[src/rtl/reg_bank_reader.sv]
// Register bank with an extension register and a one-slot request/response read port.
// Read operands are captured at acceptance, with write-through bypass from the same-cycle write.
module reg_bank_reader #(
    parameter int DATA_W   = 32,
    parameter int ADDR_W   = 5,
    parameter int ZERO_REG = 1
) (
    input  logic              clk,
    input  logic              rst_n,
    input  logic              reg_write,
    input  logic [ADDR_W-1:0] wr_addr,
    input  logic [DATA_W-1:0] wr_data,
    input  logic              ext_write,
    input  logic [DATA_W-1:0] wr_data_ext,
    input  logic              req_valid,
    output logic              req_ready,
    input  logic [ADDR_W-1:0] rs_addr,
    input  logic [ADDR_W-1:0] rt_addr,
    output logic              rsp_valid,
    input  logic              rsp_ready,
    output logic [DATA_W-1:0] rs_data,
    output logic [DATA_W-1:0] rt_data,
    output logic [DATA_W-1:0] ext_data
);

    localparam int NREG = 1 << ADDR_W;

    typedef enum logic {
        S_EMPTY,
        S_FULL
    } state_t;

    state_t            r_state;
    logic [DATA_W-1:0] r_regs [NREG];
    logic [DATA_W-1:0] r_ext;
    logic [DATA_W-1:0] r_rs_data;
    logic [DATA_W-1:0] r_rt_data;
    logic [DATA_W-1:0] r_ext_data;

    logic              w_accept;
    logic              w_wr_en;
    logic [DATA_W-1:0] w_rs_val;
    logic [DATA_W-1:0] w_rt_val;
    logic [DATA_W-1:0] w_ext_val;

    assign req_ready = (r_state == S_EMPTY) || rsp_ready;
    assign w_accept  = req_valid && req_ready;
    assign rsp_valid = (r_state == S_FULL);
    assign rs_data   = r_rs_data;
    assign rt_data   = r_rt_data;
    assign ext_data  = r_ext_data;

    // Writes to register 0 are dropped when it is hardwired to zero.
    assign w_wr_en = reg_write && !((ZERO_REG != 0) && (wr_addr == '0));

    always_comb begin
        w_rs_val = r_regs[rs_addr];
        if ((ZERO_REG != 0) && (rs_addr == '0)) begin
            w_rs_val = '0;
        end else if (reg_write && (wr_addr == rs_addr)) begin
            w_rs_val = wr_data;
        end
    end

    always_comb begin
        w_rt_val = r_regs[rt_addr];
        if ((ZERO_REG != 0) && (rt_addr == '0)) begin
            w_rt_val = '0;
        end else if (reg_write && (wr_addr == rt_addr)) begin
            w_rt_val = wr_data;
        end
    end

    assign w_ext_val = ext_write ? wr_data_ext : r_ext;

    always_ff @(posedge clk or negedge rst_n) begin
        if (!rst_n) begin
            for (int unsigned i = 0; i < NREG; i++) begin
                r_regs[i] <= '0;
            end
            r_ext <= '0;
        end else begin
            if (w_wr_en) begin
                r_regs[wr_addr] <= wr_data;
            end
            if (ext_write) begin
                r_ext <= wr_data_ext;
            end
        end
    end

    // Response slot: a held response is a snapshot and ignores later writes.
    always_ff @(posedge clk or negedge rst_n) begin
        if (!rst_n) begin
            r_state    <= S_EMPTY;
            r_rs_data  <= '0;
            r_rt_data  <= '0;
            r_ext_data <= '0;
        end else begin
            if (w_accept) begin
                r_rs_data  <= w_rs_val;
                r_rt_data  <= w_rt_val;
                r_ext_data <= w_ext_val;
            end
            case (r_state)
                S_EMPTY: if (w_accept) r_state <= S_FULL;
                S_FULL:  if (rsp_ready && !req_valid) r_state <= S_EMPTY;
                default: r_state <= S_EMPTY;
            endcase
        end
    end

endmodule

[config.mk]
export PLATFORM = ihp-sg13g2
export DESIGN_NAME = reg_bank_reader
export DESIGN_NICKNAME = d
export VERILOG_FILES = /design/src/rtl/reg_bank_reader.sv
export SDC_FILE = /design/constraint.sdc
export NUM_CORES = 2
export LEC_CHECK = 0
export ABC_AREA = 1
export BUFFER_PORTS_ARGS = -buffer_cell sg13g2_buf_2
export CORE_ASPECT_RATIO = 0.9
export CORE_MARGIN = 24
export CORE_UTILIZATION = 55
export DETAILED_ROUTE_END_ITERATION = 10
export PLACE_DENSITY = 0.74
export SETUP_SLACK_MARGIN = 0.15
export SYNTH_ARGS = -nofsm -noshare
export SYNTH_HDL_FRONTEND = slang
export SYNTH_SLANG_ARGS = --single-unit
export TNS_END_PERCENT = 1
[constraint.sdc]
create_clock -name clk -period 1.4 [get_ports clk]
set_input_delay 0.21 -clock clk [delete_from_list [all_inputs] [get_ports clk]]
set_output_delay 0.21 -clock clk [all_outputs]
set_load 0.03 [all_outputs]
==> results.yml <==
detailed_routing:
  vias: 66461
  wl_mm: 341
  first_pass_iters: 5
  drc: 0
  drtIter0Drc: 6612
  ant_nets: 0
  via_per_inst: 7.12
  routedWlPerCell_um: 36.5
placement:
  dpl.cell_count: 9091
  port_buffers: 182
  place_ws_ns: -0.587
  placed_area_um2: 130000
  dp_hpwl_mm: 264
  place_congestion: 0.549
global_route:
  grt_pass1_vias: 62238
  grt_max_degree: 17
  antenna_found_initial: 4
  grt_first_pass_wirelength_mm: 492
  globalRouteOverflowTotal: 0
  grt.total_usage_pct: 15.8
setup_path:
  critPathMaxFanout: 8
  r2r_slack_ns: 0.19
  crit_type: "input pin to flop"
  crit_path_max_incr_delay_ns: 0.21
  worstPathRequired_ns: 1.71
  path_common_cell: "buf_2"
  cp-start-kind: "input pin"
  crit_arrival_ns: 1.69
  cp-end-kind: "flop"
  path_cells: "buf_2 -> buf_2 -> buf_8 -> buf_2 -> buf_2 -> a21oi_1 -> o21ai_1 -> nand3_1 -> nand3_1 -> nand2_1 -> nand2_2 -> nand2_2 -> nand2_2 -> nand2_1"
  slowest_stage: "buf_2"
power:
  clockPowerShare_pct: 32.2
  power_density_nw_per_um2: 701
  power_frac_seq_pct: 54.6
  peakVddDrop_mv: 20.4
  p_int_w: 0.0772
  p_sw_share_pct: 21.6
  combPwrFrac_pct: 13.2
  p_leak_nw: 6070
  p_switching_w: 0.0213
clocking:
  clockRootBuffer: "buf_16"
  clkLatencyLatePin_ns: 0.43
  clk_path_buf_depth: 4
  cts_tree: "done"
  numCtsBuffers: 190
  cts_max_level: 5
  cts_num_sinks: 1121
  clkTransAtPathRegs_ns: 0.02
synthesis:
  syn-num-nets: 7983
  synthDistinctLibCells: 30
  synthCells: 7898
  avgSynthCellArea_um2: 15.4
  yosysSeqAreaShare_pct: 45.2
  synth-warning-count: 1
  synth-seq-cells: 1121
  synthesis.area_um2: 121000
final_layout:
  design_area_um2: 140000
  drive_gt1_share_pct: 19.8
  fillers: 10637
  final_nets: 9411
  multi_input_area_um2: 48800
  finalNonFillerCells: 9340
  area_growth_pct: 15.7
  ff_latch_area_um2: 54900
floorplanning:
  die_w_um: 543
  pin_count: 183
  taps: 0
  core-area_um2: 219000
  rows: 117
  dieArea_um2: 268000
  die_y_um: 494
  start_util_pct: 55.5
timing:
  fmax_ghz: 0.727
  fin_ws_ns: 0.0246
  finalHoldViolations: 0
  drv_fanout: 1
  min_period_ns: 1.38
  slew_headroom_pct: 84.2
  slew_violations: 0
  period_share_pct: 98.2
  skew_ns: 0.0185
  fin_setup_tns_ns: 0
  rsz0062_at_grt: "true"
  worstMarginPinSlew_ns: 0.397
  setup_viol: 0
hold_path:
  hold_class: "input pin to flop"
outcome:
  violations: "max-fanout violations"
  outcome: "complete, but fails checks"
flow_run:
  cap_violations: 0
==> cells in the mapped netlist <==
master	n	area (um^2)
dfrbpq_1	1121	54900
nand2b_2	1	14.5
nand3b_1	1	12.7
inv_8	5	90.7
nand2_2	275	2990
o21ai_1	1723	15600
buf_2	57	517
xor2_1	4	58.1
buf_4	195	2830
nor3_2	22	359
nand2_1	1723	12500
buf_1	108	784
inv_2	9	65.3
nand3_1	463	4200
xnor2_1	2	29.0
inv_4	6	65.3
nand2b_1	12	109
nor2b_1	5	45.4
a21oi_1	793	7190
a21oi_2	84	1220
buf_8	347	8180
nor2_2	48	523
mux2_1	64	1160
nor2_1	79	573
a22oi_1	188	2040
buf_16	53	2400
nor4_2	3	65.3
inv_1	501	2730
inv_16	1	34.5
nor3_1	5	45.4
==> area by class of cell <==
| type | instances | share of cell area (%) |
|---|---|---|
| sequential | 1121 | 39.1 |
| multi-input combinational | 5495 | 34.7 |
| timing repair buffer | 1996 | 17.4 |
| clock buffer | 204 | 6.59 |
| inverter | 522 | 2.13 |
| clock inverter | 1 | 0.00387 |
| antenna | 1 | 0.00387 |
==> cell families after synthesis <==
kind of cell           Yosys count  share of synthesized area [%]
AO/OA/AOI/OAI                 2788                           21.5
AND/OR/NAND/NOR               2637                           17.7
buffers and inverters         1282                           14.6
flip-flops                    1121                           45.2
multiplexers                    64                          0.957
XOR/XNOR                         6                         0.0717
==> power groups by stage <==
| stage | clock network (W) | logic [W] | registers (W) |
|---|---|---|---|
| final | 0.0317 | 0.0130 | 0.0537 |
| after global routing | 0.0326 | 0.0141 | 0.0541 |
| after CTS | 0.0314 | 0.0127 | 0.0536 |
| after detailed placement | 0 | 0.0125 | 0.0538 |
| after global placement | 0 | 0.0120 | 0.0537 |
| after floorplan | 0 | 0.00793 | 0.0533 |
==> layer usage <==
layer   vias up  wire length [um]  global-route usage (%)
Metal5        -              2190                   0.179
Metal3     4684            153000                    25.9
Metal2    31314            147000                    36.0
Metal4      184             38500                    2.41
Metal1    30279                 -                       -
==> registers in the layout (all words and copies together), names as in the netlist <==
name	cells
rs_data	32
rt_data	32
r_ext	32
rsp_valid	1
r_regs	992
ext_data	32
==> cell usage in the layout (no fill, tap or decap) <==
master / n
a21oi_1: 792
a21oi_2: 85
a22oi_1: 188
antennanp: 1
buf_1: 771
buf_16: 244
buf_2: 583
buf_4: 230
buf_8: 331
dfrbpq_1: 1121
dlygate4sd3_1: 41
inv_1: 502
inv_16: 1
inv_2: 9
inv_4: 5
inv_8: 6
mux2_1: 64
nand2_1: 1721
nand2_2: 277
nand2b_1: 12
nand2b_2: 1
nand3_1: 463
nand3b_1: 1
nor2_1: 79
nor2_2: 48
nor2b_1: 5
nor3_1: 5
nor3_2: 22
nor4_2: 3
o21ai_1: 1723
xnor2_1: 2
xor2_1: 4
==> per-stage QoR <==
stage                     total power (W)  hold WS [ns]  utilization [%]
after global routing                0.101       0.00248             64.2
after detailed placement           0.0663         0.280             59.6
after floorplan                    0.0613         0.267                -
after global placement             0.0657         0.277             59.6
after CTS                          0.0977       0.00275             64.2
final                              0.0985         0.103             64.2
==> worst paths after layout <==
path | end | cells past startpoint | from
setup / recovery | rt_data[11] | 14 | rt_addr[2]
hold / removal | r_regs[64] | 3 | wr_data[0]
setup reg to reg | rt_data[25] | 9 | rsp_valid
hold reg to reg | r_regs[202] | 2 | r_regs[202]
max in group asynchronous | r_regs[439] | 6 | rst_n
min in group asynchronous | r_regs[560] | 2 | rst_n
==> worst max-delay path: cells and delay by family <==
| family | cells | cell delay, ns |
|---|---|---|
| buffers and inverters | 5 | 0.76 |
| AND/OR/NAND/NOR | 7 | 0.54 |
| AO/OA/AOI/OAI | 2 | 0.17 |
==> what timing repair did <==
| action | 4_1_cts | 5_1_grt |
|---|---|---|
| setup endpoints to repair | 21 | 72 |
| pin swaps | 0 | 3 |
| setup buffers | 0 | 2 |
| hold buffers | 40 | 1 |
| hold endpoints to repair | 71 | 1 |
| resized for setup | 2 | 13 |
No activity file was read; power rests on OpenSTA's default activity.
